`config.mk`:
```
export PLATFORM = asap7
export DESIGN_NAME = umem_arbiter
export DESIGN_NICKNAME = d
export VERILOG_FILES = /design/src/rtl/umem_arbiter.sv
export SDC_FILE = /design/constraint.sdc
export NUM_CORES = 1
export LEC_CHECK = 0
export BUFFER_PORTS_ARGS = -buffer_cell BUFx2_ASAP7_75t_R
export CAP_MARGIN = 20
export CORE_MARGIN = 1.5
export CORE_UTILIZATION = 32
export CORNER = BC
export CTS_CLUSTER_SIZE = 24
export DETAILED_ROUTE_END_ITERATION = 7
export GPL_TIMING_DRIVEN = 0
export HOLD_SLACK_MARGIN = 3.0
export PLACE_DENSITY = 0.81
export SLEW_MARGIN = 5
export SYNTH_ARGS = -nofsm -noshare
export SYNTH_HDL_FRONTEND = slang
export SYNTH_SLANG_ARGS = --single-unit
```
`constraint.sdc`:
```
# times in ps, capacitances in fF
create_clock -name clk_i -period 150 [get_ports clk_i]
set_input_delay 7.5 -clock clk_i [delete_from_list [all_inputs] [get_ports clk_i]]
set_output_delay 7.5 -clock clk_i [all_outputs]
set_load 5 [all_outputs]
```
`src/rtl/umem_arbiter.sv`:
```
// -----------------------------------------------------------------------------
// umem_arbiter
//
// Round-robin arbiter that shares one unified memory port between N_REQ cache
// hierarchies. The winner owns the memory port until its transaction completes
// or it withdraws. A one-cycle HOLD gap follows every completion so the memory
// sees its enables deassert. With LOCK_EN set, the owner can chain up to
// MAX_CHAIN follow-on transactions, such as the fill after an evict, without
// another requester getting in between.
//
// Ports
//   clk_i        clock, all state on the rising edge
//   rst_i        synchronous active-high reset
//   req_re_i     per-requester line read request (level, held until req_rdy_o)
//   req_we_i     per-requester line write request (level, held until req_rdy_o)
//   req_addr_i   flattened requester addresses, requester i at [i*AW +: AW]
//   req_wdata_i  flattened requester write lines, requester i at [i*DW +: DW]
//   req_rdy_o    one-cycle completion pulse, owner bit only
//   req_rdata_o  read line broadcast, valid only alongside req_rdy_o
//   gnt_o        registered one-hot owner, zero when idle
//   u_addr_o     unified memory address
//   u_re_o       unified memory read enable
//   u_we_o       unified memory write enable
//   u_wdata_o    unified memory write line
//   u_rd_data_i  unified memory read line
//   u_rdy_i      unified memory completion pulse
// -----------------------------------------------------------------------------
module umem_arbiter #(
    parameter int N_REQ     = 2,
    parameter int AW        = 11,
    parameter int DW        = 64,
    parameter int LOCK_EN   = 1,
    parameter int MAX_CHAIN = 1
) (
    input  logic                  clk_i,
    input  logic                  rst_i,
    input  logic [N_REQ-1:0]      req_re_i,
    input  logic [N_REQ-1:0]      req_we_i,
    input  logic [N_REQ*AW-1:0]   req_addr_i,
    input  logic [N_REQ*DW-1:0]   req_wdata_i,
    output logic [N_REQ-1:0]      req_rdy_o,
    output logic [DW-1:0]         req_rdata_o,
    output logic [N_REQ-1:0]      gnt_o,
    output logic [AW-1:0]         u_addr_o,
    output logic                  u_re_o,
    output logic                  u_we_o,
    output logic [DW-1:0]         u_wdata_o,
    input  logic [DW-1:0]         u_rd_data_i,
    input  logic                  u_rdy_i
);

    localparam int IW = (N_REQ > 1) ? $clog2(N_REQ) : 1;
    localparam int CW = 2;

    localparam logic [1:0] S_IDLE = 2'd0;
    localparam logic [1:0] S_BUSY = 2'd1;
    localparam logic [1:0] S_HOLD = 2'd2;

    localparam logic [N_REQ-1:0] ONE_HOT0 = {{(N_REQ-1){1'b0}}, 1'b1};
    localparam logic [CW-1:0]    CHAIN_MAX = CW'(MAX_CHAIN);

    logic [1:0]       state_q,  state_d;
    logic [N_REQ-1:0] gnt_q,    gnt_d;
    logic [IW-1:0]    own_q,    own_d;     // binary index mirroring gnt_q
    logic [IW-1:0]    rr_ptr_q, rr_ptr_d;
    logic [CW-1:0]    chain_q,  chain_d;

    logic [N_REQ-1:0] act_s;
    logic             own_re_s;
    logic             own_we_s;
    logic             own_act_s;
    logic [AW-1:0]    own_addr_s;
    logic [DW-1:0]    own_wdata_s;
    logic [IW-1:0]    pick_ptr_s;
    logic [IW:0]      pick_s;
    logic             pick_found_s;
    logic [IW-1:0]    pick_idx_s;
    logic             lock_s;

    // Increment a requester index modulo N_REQ.
    function automatic logic [IW-1:0] next_idx(input logic [IW-1:0] i);
        logic [IW-1:0] r;
        if (int'(i) >= N_REQ - 1) begin
            r = '0;
        end else begin
            r = i + IW'(1);
        end
        return r;
    endfunction

    // First active requester at or after ptr, searching upward with wrap.
    // Returns {found, index}. Walking the offsets downward lets the smallest
    // offset be the final assignment.
    function automatic logic [IW:0] rr_pick(input logic [N_REQ-1:0] act,
                                            input logic [IW-1:0]    ptr);
        logic [IW:0] res;
        int          idx;
        res = '0;
        for (int k = N_REQ - 1; k >= 0; k--) begin
            idx = int'(ptr) + k;
            if (idx >= N_REQ) begin
                idx = idx - N_REQ;
            end
            if (act[idx]) begin
                res = {1'b1, IW'(idx)};
            end
        end
        return res;
    endfunction

    assign act_s       = req_re_i | req_we_i;
    assign own_re_s    = req_re_i[own_q];
    assign own_we_s    = req_we_i[own_q];
    assign own_act_s   = own_re_s | own_we_s;
    assign own_addr_s  = req_addr_i[own_q*AW +: AW];
    assign own_wdata_s = req_wdata_i[own_q*DW +: DW];

    // In HOLD a release re-arbitrates in the same cycle from the pointer it
    // is about to store, so the search starts just past the current owner.
    assign pick_ptr_s   = (state_q == S_HOLD) ? next_idx(own_q) : rr_ptr_q;
    assign pick_s       = rr_pick(act_s, pick_ptr_s);
    assign pick_found_s = pick_s[IW];
    assign pick_idx_s   = pick_s[IW-1:0];

    assign lock_s = (LOCK_EN != 0) && (chain_q < CHAIN_MAX) && own_act_s;

    assign gnt_o = gnt_q;

    // Next-state logic for the grant FSM, pointer and chain counter.
    always_comb begin
        state_d  = state_q;
        gnt_d    = gnt_q;
        own_d    = own_q;
        rr_ptr_d = rr_ptr_q;
        chain_d  = chain_q;
        case (state_q)
            S_IDLE: begin
                if (pick_found_s) begin
                    state_d = S_BUSY;
                    own_d   = pick_idx_s;
                    gnt_d   = ONE_HOT0 << pick_idx_s;
                    chain_d = '0;
                end else begin
                    gnt_d   = '0;
                end
            end
            S_BUSY: begin
                if (u_rdy_i) begin
                    state_d = S_HOLD;
                end else if (!own_act_s) begin
                    // Owner withdrew before completion: release, no pulse.
                    state_d  = S_IDLE;
                    gnt_d    = '0;
                    rr_ptr_d = next_idx(own_q);
                end else begin
                    state_d = S_BUSY;
                end
            end
            S_HOLD: begin
                if (lock_s) begin
                    // Chained transaction keeps the owner and the pointer.
                    state_d = S_BUSY;
                    chain_d = chain_q + CW'(1);
                end else begin
                    rr_ptr_d = next_idx(own_q);
                    if (pick_found_s) begin
                        state_d = S_BUSY;
                        own_d   = pick_idx_s;
                        gnt_d   = ONE_HOT0 << pick_idx_s;
                        chain_d = '0;
                    end else begin
                        state_d = S_IDLE;
                        gnt_d   = '0;
                    end
                end
            end
            default: begin
                state_d = S_IDLE;
                gnt_d   = '0;
                chain_d = '0;
            end
        endcase
    end

    // State registers with synchronous reset.
    always_ff @(posedge clk_i) begin
        if (rst_i) begin
            state_q  <= S_IDLE;
            gnt_q    <= '0;
            own_q    <= '0;
            rr_ptr_q <= '0;
            chain_q  <= '0;
        end else begin
            state_q  <= state_d;
            gnt_q    <= gnt_d;
            own_q    <= own_d;
            rr_ptr_q <= rr_ptr_d;
            chain_q  <= chain_d;
        end
    end

    // Memory-side mux from the owner's live request and the completion path.
    always_comb begin
        u_re_o      = 1'b0;
        u_we_o      = 1'b0;
        u_addr_o    = '0;
        u_wdata_o   = '0;
        req_rdy_o   = '0;
        req_rdata_o = '0;
        if (gnt_q != '0) begin
            u_addr_o  = own_addr_s;
            u_wdata_o = own_wdata_s;
        end else begin
            u_addr_o  = '0;
            u_wdata_o = '0;
        end
        if (state_q == S_BUSY) begin
            // Write wins when a requester raises both enables.
            u_we_o = own_we_s;
            u_re_o = own_re_s & ~own_we_s;
            if (u_rdy_i) begin
                req_rdy_o   = gnt_q;
                req_rdata_o = u_rd_data_i;
            end else begin
                req_rdy_o   = '0;
                req_rdata_o = '0;
            end
        end else begin
            u_re_o = 1'b0;
            u_we_o = 1'b0;
        end
    end

endmodule

```
Word-level counts from Yosys, hierarchy flattened. Index checks and enable logic that the tools add are counted.

Word-level logic and storage cells: 84. Register bits after elaboration: 8. Input bits: 221.

Equal/unequal tests: 6. Reductions and logical operators: 8. Multiplexer cells: 45. Add/sub/neg operators: 5. Bitwise operators: 4. Multiply operators: 1. Order comparisons: 7. Shift-type cells: 3.

Operators by type and width (number): $mux 64 (3); $shiftx 128x8->64 (1); $lt 32x3->1 const B (2); $mux 32 (2); $mux 2 (12); $mux 1 (22); $shiftx 22x6->11 (1); $pmux 2 s3 (3); $mux 11 (1); $ne 2x2->1 const B (4); $reduce_bool 2->1 (3); $mul 1x4->5 const B (1); $pmux 1 s2 (2); $reduce_and 4->1 (1); $reduce_and 3->1 (1); $sub 1x2->3 const B (1); $sub 2x2->3 const B (1); $add 1x1->2 const B (1); $add 2x1->2 const B (1); $eq 2x1->1 const B (1); $eq 2x2->1 const B (1); $ge 1x2->1 const B (1); $ge 2x2->1 const B (1); $logic_not 2->1 (1); 11 further kinds (11).

Depth between registers and ports, before layout. Gate-level depths: netlist of the first run.

Depth after elaboration: 15. Gate-level depth with buffers: 7.

Worst setup path before layout of the first run. No wires, ideal clock.

Path type: reg2reg. Start: register own_q. End: register gnt_q[0], in the netlist gnt_o[0]. Stages on the path, launching flop included: 7. Slack: -8.0 ps. Setup time: 7.2 ps. Clock period less this slack: 158.0 ps. Arrival time: 150.8 ps. Data required time: 142.8 ps. Path through: DFFHQNx1 -> BUFx6f -> AND2x2 -> AO21x2 -> OA31x2 -> OA211x2 -> AO21x2.

Longest elaborated chain between the ends: 15. Elaborated cells between the ends (all ways): 32.

Ends and longest elaborated chain: from (decl) (RTL line 64) `logic [IW-1:0] own_q, own_d;`; from (signal assigned) (RTL line 196) `own_q <= own_d;`; $add 1x1->1 or $ge 1x1->1 (tied branches) (RTL line 86, 83); $mux 1 (RTL line 83) `if (int'(i) >= N_REQ - 1) begin`; $mux 1 (RTL line 120) `assign pick_ptr_s = (state_q == S_HOLD) ? next_idx(own_q) : rr_ptr_q;`; $add 1x1->2 (RTL line 100) `idx = int'(ptr) + k;`; $sub 2x2->3 or $ge 2x2->1 (tied branches) (RTL line 102, 101); $mux 32 (RTL line 101) `if (idx >= N_REQ) begin`; $mux 1 (not written as such) (3 in series) (RTL line 104) `if (act[idx]) begin`; $mux 2 (2 in series) (RTL line 104); $shl 1x1->2 (RTL line 141, 169); $mux 2 (RTL line 138, 166); $mux 2 (RTL line 160) `if (lock_s) begin`; $pmux 2 s3 (RTL line 136) `case (state_q)`; to (signal assigned) (RTL line 195) `gnt_q <= gnt_d;`; to (decl) (RTL line 63) `logic [N_REQ-1:0] gnt_q, gnt_d;`.

Parallel ways exist; a longest one is shown, timed or not. The select of a mux whose other input is x is not followed. A chain may end at the register's enable or synchronous reset.

Worst setup path after layout of the first run.
Start: register own_q. End: output port u_wdata_o[25].

Longest elaborated chain between the ends: 2.

Ends and longest elaborated chain: $shiftx 128x8->64 (RTL line 116) `assign own_wdata_s = req_wdata_i[own_q*DW +: DW];`; $mux 64 (RTL line 210) `if (gnt_q != '0) begin`; to (decl) (RTL line 47) `output logic [DW-1:0] u_wdata_o,`.

No other way between the ends.

==> metrics.txt, run 1 <==
status finished, violations left; failing checks setup timing; post-synthesis cell area 35.9 um2; leak pwr about 60 nW; Synth Area per Inst 0.0916 um2; DR vias/cell between 6 and 7; Clock H-tree levels 1; CP Max Fanout 8; Final Setup Violations about 150; skew final 1.06 ps; Critical Path, Cell by Cell BUFx6f, BUFx12f, BUFx12f, AND2x2, AO21x1, AND2x2, BUFx6f; min-delay worst type in2reg; die area approximately 180 um2; startpoint types flip-flop; final hold vios 0; WP data required approximately 140 ps; peak per-stage delay on the critical path 37 ps; Adder-Cell Fraction of Synth Area 0; Starting Density 0.332; clock tree buffer depth 2; Netlist cell types 25; detailed placement HPWL between 1500 and 2000 um; largest net degree at the start of global routing 11; maximum capacitance violations 0; IO Pins between 300 and 400; TritonCTS buffer count 3; Iter 0 DRT Violations 90; Setup Slack @ Placement -25.9 ps; Seq/Total Area, Yosys 0.0650; synth cell count leaders AND2x2, AO21x1, AND3x1; CP Data Arrival Time around 180 ps; Slowest cell on crit path DFFHQNx1; vias in the first global route 5377; FP Rows 38; DRC violations left 0; Peak VDD IR around 8600 uV; Nets just over 1000; clk root buf BUFx2; Post-Synthesis Cells around 390; CTS sink count 8; CP delay by family, top buffers and inverters; drt pass-1 iters 4; post-synthesis xor/xnor area fraction 0.00447; largest area contributor in the netlist AND2x2; main combinational cell family by area after synthesis simple AND/OR/NAND/NOR gates; fraction of registers with async set/reset 0; most common cell in the netlist AND2x2; RSZ-0062 raised after global routing true; Placed Area about 65 um2; register bit total from synthesis 8; WL/cell 2.52 um; total number of vias between 5000 and 6000; Final Max Slew Viols 0; share of the synthesized area in the top cell type 0.378; Primary FF master, synth DFFHQNx1; Detailed Route WL around 2200 um; Compound-Gate Fraction of Synth Area 0.249; YS warnings 1; total grt overflow 0; cells taking the most area after synthesis AND2x2, AO21x1, AND3x1; first-pass GRT wire length ~3000 um; crit path kind reg2out; pwr/cell area a little under 20000 nW/um2; period utilization 1.25; Die Width about 14 um; Worst Tran Pin Value roughly 33 ps; Slew Limit Headroom 0.896; Worst-Skew Late Latency 27 ps; fmax 5.33 GHz; Finished Cell Area around 76 um2; antenna-violating nets left 0; simple-gate share of the synthesized area 0.581; die height ~14 um; Area growth syn-to-layout 111%; fin worst setup slack -37.6 ps; Clock transition at path regs 11 ps; share of layout cells above drive strength 1 0.772; GPL Wtd Cong 0.619; CP Capture Type output pin; GRT Total Usage 0.130; CTS tree done; Synth Net Count approximately 610; CP bufs+invs 4; fin crit period approximately 190 ps; core area roughly 110 um2; PortBufs 363; # diodes 0
## path summary, 6_finish.rpt
check             startpoint             to  slack [ps]  depth (start not counted)
setup / recovery       own_q  u_wdata_o[25]         -38                          7
setup reg to reg       own_q       gnt_o[0]         -30                          7
hold reg to reg     rr_ptr_q       rr_ptr_q          43                          1
hold / removal         rst_i          own_q           7                          3
## cells in the final DEF (no fill, tap or decap)
master      n
OA31x2      1
INVx3       1
AO21x2      4
AOI221x1    1
AOI211x1    2
INVx6       1
OAI21x1     1
AO21x1     77
NOR2x1      5
DFFHQNx1    7
AND4x1      2
OAI22x1     1
BUFx12f    11
AND2x4      8
BUFx2     258
INVx1       7
OA211x2     3
BUFx4f     10
DFFHQNx2    1
BUFx6f     69
AND3x1     68
OR4x1       1
OA21x2      3
AOI21x1     1
NAND2x1     4
OR3x1       2
BUFx3      84
AND2x2    149
XNOR2x2     1
OR2x2       1
## routing by layer
layer  up-vias  wire, um  share of wire  GRT usage
M1        2090         -              -          -
M3         595       898           0.41      0.247
M7           -         0              0          0
M2        2552       621           0.29      0.233
M6           0         0              0          0
M5           0       198          0.091     0.0610
M4         166       448           0.21      0.102
## worst register-to-register path: stages, from the launching register on
cell and delay, ps:
DFFHQNx1 39, BUFx6f 19, INVx6 13, BUFx6f 15
OR3x1 18, OA211x2 32, OA211x2 25, AO21x2 18
## registers in the layout, indices dropped and copies added (netlist names)
| signal | flops |
|---|---|
| chain_q | 2 |
| gnt_o | 2 |
| own_q | 1 |
| rr_ptr_q | 1 |
| state_q | 2 |
## cells by family after synthesis
| family | Yosys count |
|---|---|
| xor gates and xnor gates | 1 |
| buffers and inverters | 51 |
| AOI/OAI and AO/OA | 94 |
| and+or+nand+nor | 238 |
| DFF | 8 |
## final cells by class
type                       instances  area (um2)
buffer                            40        5.50
clock buffer                       3       0.219
fill                             500        32.1
inverter                           9       0.496
multi-input combinational        335        30.6
sequential                         8        2.35
tap                               76        2.22
timing repair buffer             389        34.6
## through the flow
stage               hold slack, ps  TNS, ps  instances  utilization  power, mW
finish                        7.42    -3568        860        0.703       1.49
global route                  6.19    -4403        860        0.703       1.53
CTS                           6.30    -3587        855        0.688       1.44
detailed placement            25.2    -2022        831        0.599       1.15
global placement              24.8    -1934        831        0.599       1.14
floorplan                     22.3    -54.0        392            -      0.829
## report_power, final
part	total (mW)	internal, mW	switching, mW
registers	0.0962	0.0906	0.00553
clock network	0.0527	0.0267	0.0260
logic	1.34	0.742	0.595
total	1.49	0.859	0.627
## what timing repair did
item	4_1_cts	5_1_grt
hold buffers	1	0
endpoints found under the hold margin	3	0
setup buffers	7	5
cloned	13	4
gates resized for setup	318	26
setup endpoints to repair	149	149
pin swaps	78	9
(Power assumes the default switching activity.)
==> run 2, diff against run 1 <==
==> constraint.sdc (replaced) <==
# times in ps, capacitances in fF
create_clock -name clk_i -period 150 [get_ports clk_i]
set_input_delay 30 -clock clk_i [delete_from_list [all_inputs] [get_ports clk_i]]
set_output_delay 30 -clock clk_i [all_outputs]
set_load 5 [all_outputs]
==> run 2 against run 1 <==
Effect of this change: the flow still finishes with violations (setup timing); via count fell by 0.54%; utilization rose by 10 points; sequential share of layout area fell by 0.39 points; combinational power rose by 4%; global-route usage rose by 0.93 points; setup slack got worse by 21 ps; clock power rose by 4.9%; register-to-register slack got worse by 2 ps.
==> metrics.txt, run 2 (same netlist as run 1, synthesis figures left out) <==
Post-CTS Hold Buffers 0; Worst Tran Pin Value around 45 ps; Setup Slack @ Placement -31.6 ps; failing checks setup timing; WL/cell 2.66 um; internal reg-to-reg setup slack -32 ps; most frequent cells in the layout BUFx2, AND2x2, BUFx6f; total number of vias between 5000 and 6000; R2R Path End gnt_o[0]; clock tree buffer depth 2; Area growth syn-to-layout 142%; maximum capacitance violations 0; Peak VDD IR between 8000 and 9000 uV; M4 wire len 536 um; min-delay worst type in2reg; Worst-Skew Late Latency 28 ps; Hold Path Origin rst_i; leak pwr 73.2 nW; die height roughly 14 um; CP Capture Type output pin; crit path kind reg2out; Final Max Slew Viols 0; M2 wire length roughly 600 um; CP Max Fanout 10; Placed Area approximately 77 um2; # diodes 0; skew final roughly 1.4 ps; CP Data Arrival Time 179 ps; R2R Path Start own_q; most common cell after layout, fill and taps aside BUFx2; crit path capture u_wdata_o[27]; PortBufs 363; Clock H-tree levels 1; antenna-violating nets left 0; Slew Limit Headroom 0.860; clk root buf BUFx2; Clock transition at path regs ~12 ps; Design Power between 1.5 and 2 mW; RSZ-0062 raised after global routing true; largest net degree at the start of global routing 11; Nets 994; GPL Wtd Cong slightly above 0.6; CTS sink count 8; first-pass GRT wire length around 3200 um; setup TNS -7323 ps; detailed placement HPWL around 1800 um; FP Rows 38; die area ~180 um2; TritonCTS buffer count 3; drt pass-1 iters 2; Non-Filler Instances around 850; Starting Density 0.332; Die Width approximately 14 um; final hold vios 0; Worst Reg-to-Reg Cells 7; DRC violations left 0; Iter 0 DRT Violations 30; IO Pins ~370; core area approximately 110 um2; vias in the first global route roughly 5500; share of layout cells above drive strength 1 0.856; startpoint types flip-flop; fin crit period roughly 210 ps; crit path launch own_q; total grt overflow 0; fillers about 470; pwr/cell area about 18000 nW/um2; CTS tree done; Finished Cell Area around 87 um2; GRT Total Usage 0.140; fmax 4.79 GHz; M3 Wirelength roughly 930 um; WP data required around 120 ps; Final Setup Violations around 150; Detailed Route WL 2260 um; placed cells 831; status finished, violations left; DR vias/cell about 6.3; fin worst setup slack -58.9 ps; period utilization 1.39
## run 2: cell types whose count changed in the layout (fill, tap and decap cells not counted), sizes merged
cell / previous run / this run
BUF: 432 / 419
## run 2: layer usage
metal  track usage  vias to the layer above  part of all wire
M7               0                        -                 0
M6               0                        0                 0
M5          0.0606                        2             0.083
M4           0.149                      161              0.24
M3           0.261                      574              0.41
M2           0.223                     2573              0.27
M1               -                     2064                 -
## run 2: cell type report
class                   instances  area, um2  share of cell area
clock buffers                   3      0.219             0.00251
multi-input cells             335       41.1               0.472
inverters                       9      0.510             0.00586
plain buffers                  41       5.48              0.0630
well taps                      76       2.22              0.0255
flip-flops and latches          8       2.35              0.0270
repair buffers                375       35.2               0.404
## run 2: timing repair
item | CTS | global route
gates cloned | 8 | 2
setup endpoints to repair | 148 | 149
pin swaps | 38 | 3
resized for setup | 325 | 13
setup buffers | 3 | 1
## run 2: critical path: stages, from the launching register on
cell      delay (ps)
DFFHQNx1          37
BUFx6f            19
BUFx12f           15
BUFx6f            14
AND2x2            17
AO21x1            17
AND2x4            14
BUFx4f            15
## run 2: report_power, final
group / internal [mW] / switching (mW) / leakage (nW)
clock: 0.0268 / 0.0285 / 0.130
sequential: 0.0905 / 0.00531 / 1.34
combinational: 0.769 / 0.633 / 71.7
total: 0.886 / 0.667 / 73.2
## run 2: metrics by stage
stage / hold slack, ps / utilization
finish: 16.9 / 0.806
global route: 16.6 / 0.806
CTS: 16.5 / 0.798
detailed placement: 44.4 / 0.711
global placement: 42.9 / 0.711
floorplan: 40.5 / -
## run 2: worst min-delay path by stage
| stage | endpoint | cells past startpoint |
|---|---|---|
| final | own_q | 2 |
| after global routing | own_q | 2 |
| after CTS | own_q | 2 |
| after detailed placement | rr_ptr_q | 1 |
| after global placement | rr_ptr_q | 1 |
| after floorplan | rr_ptr_q | 1 |
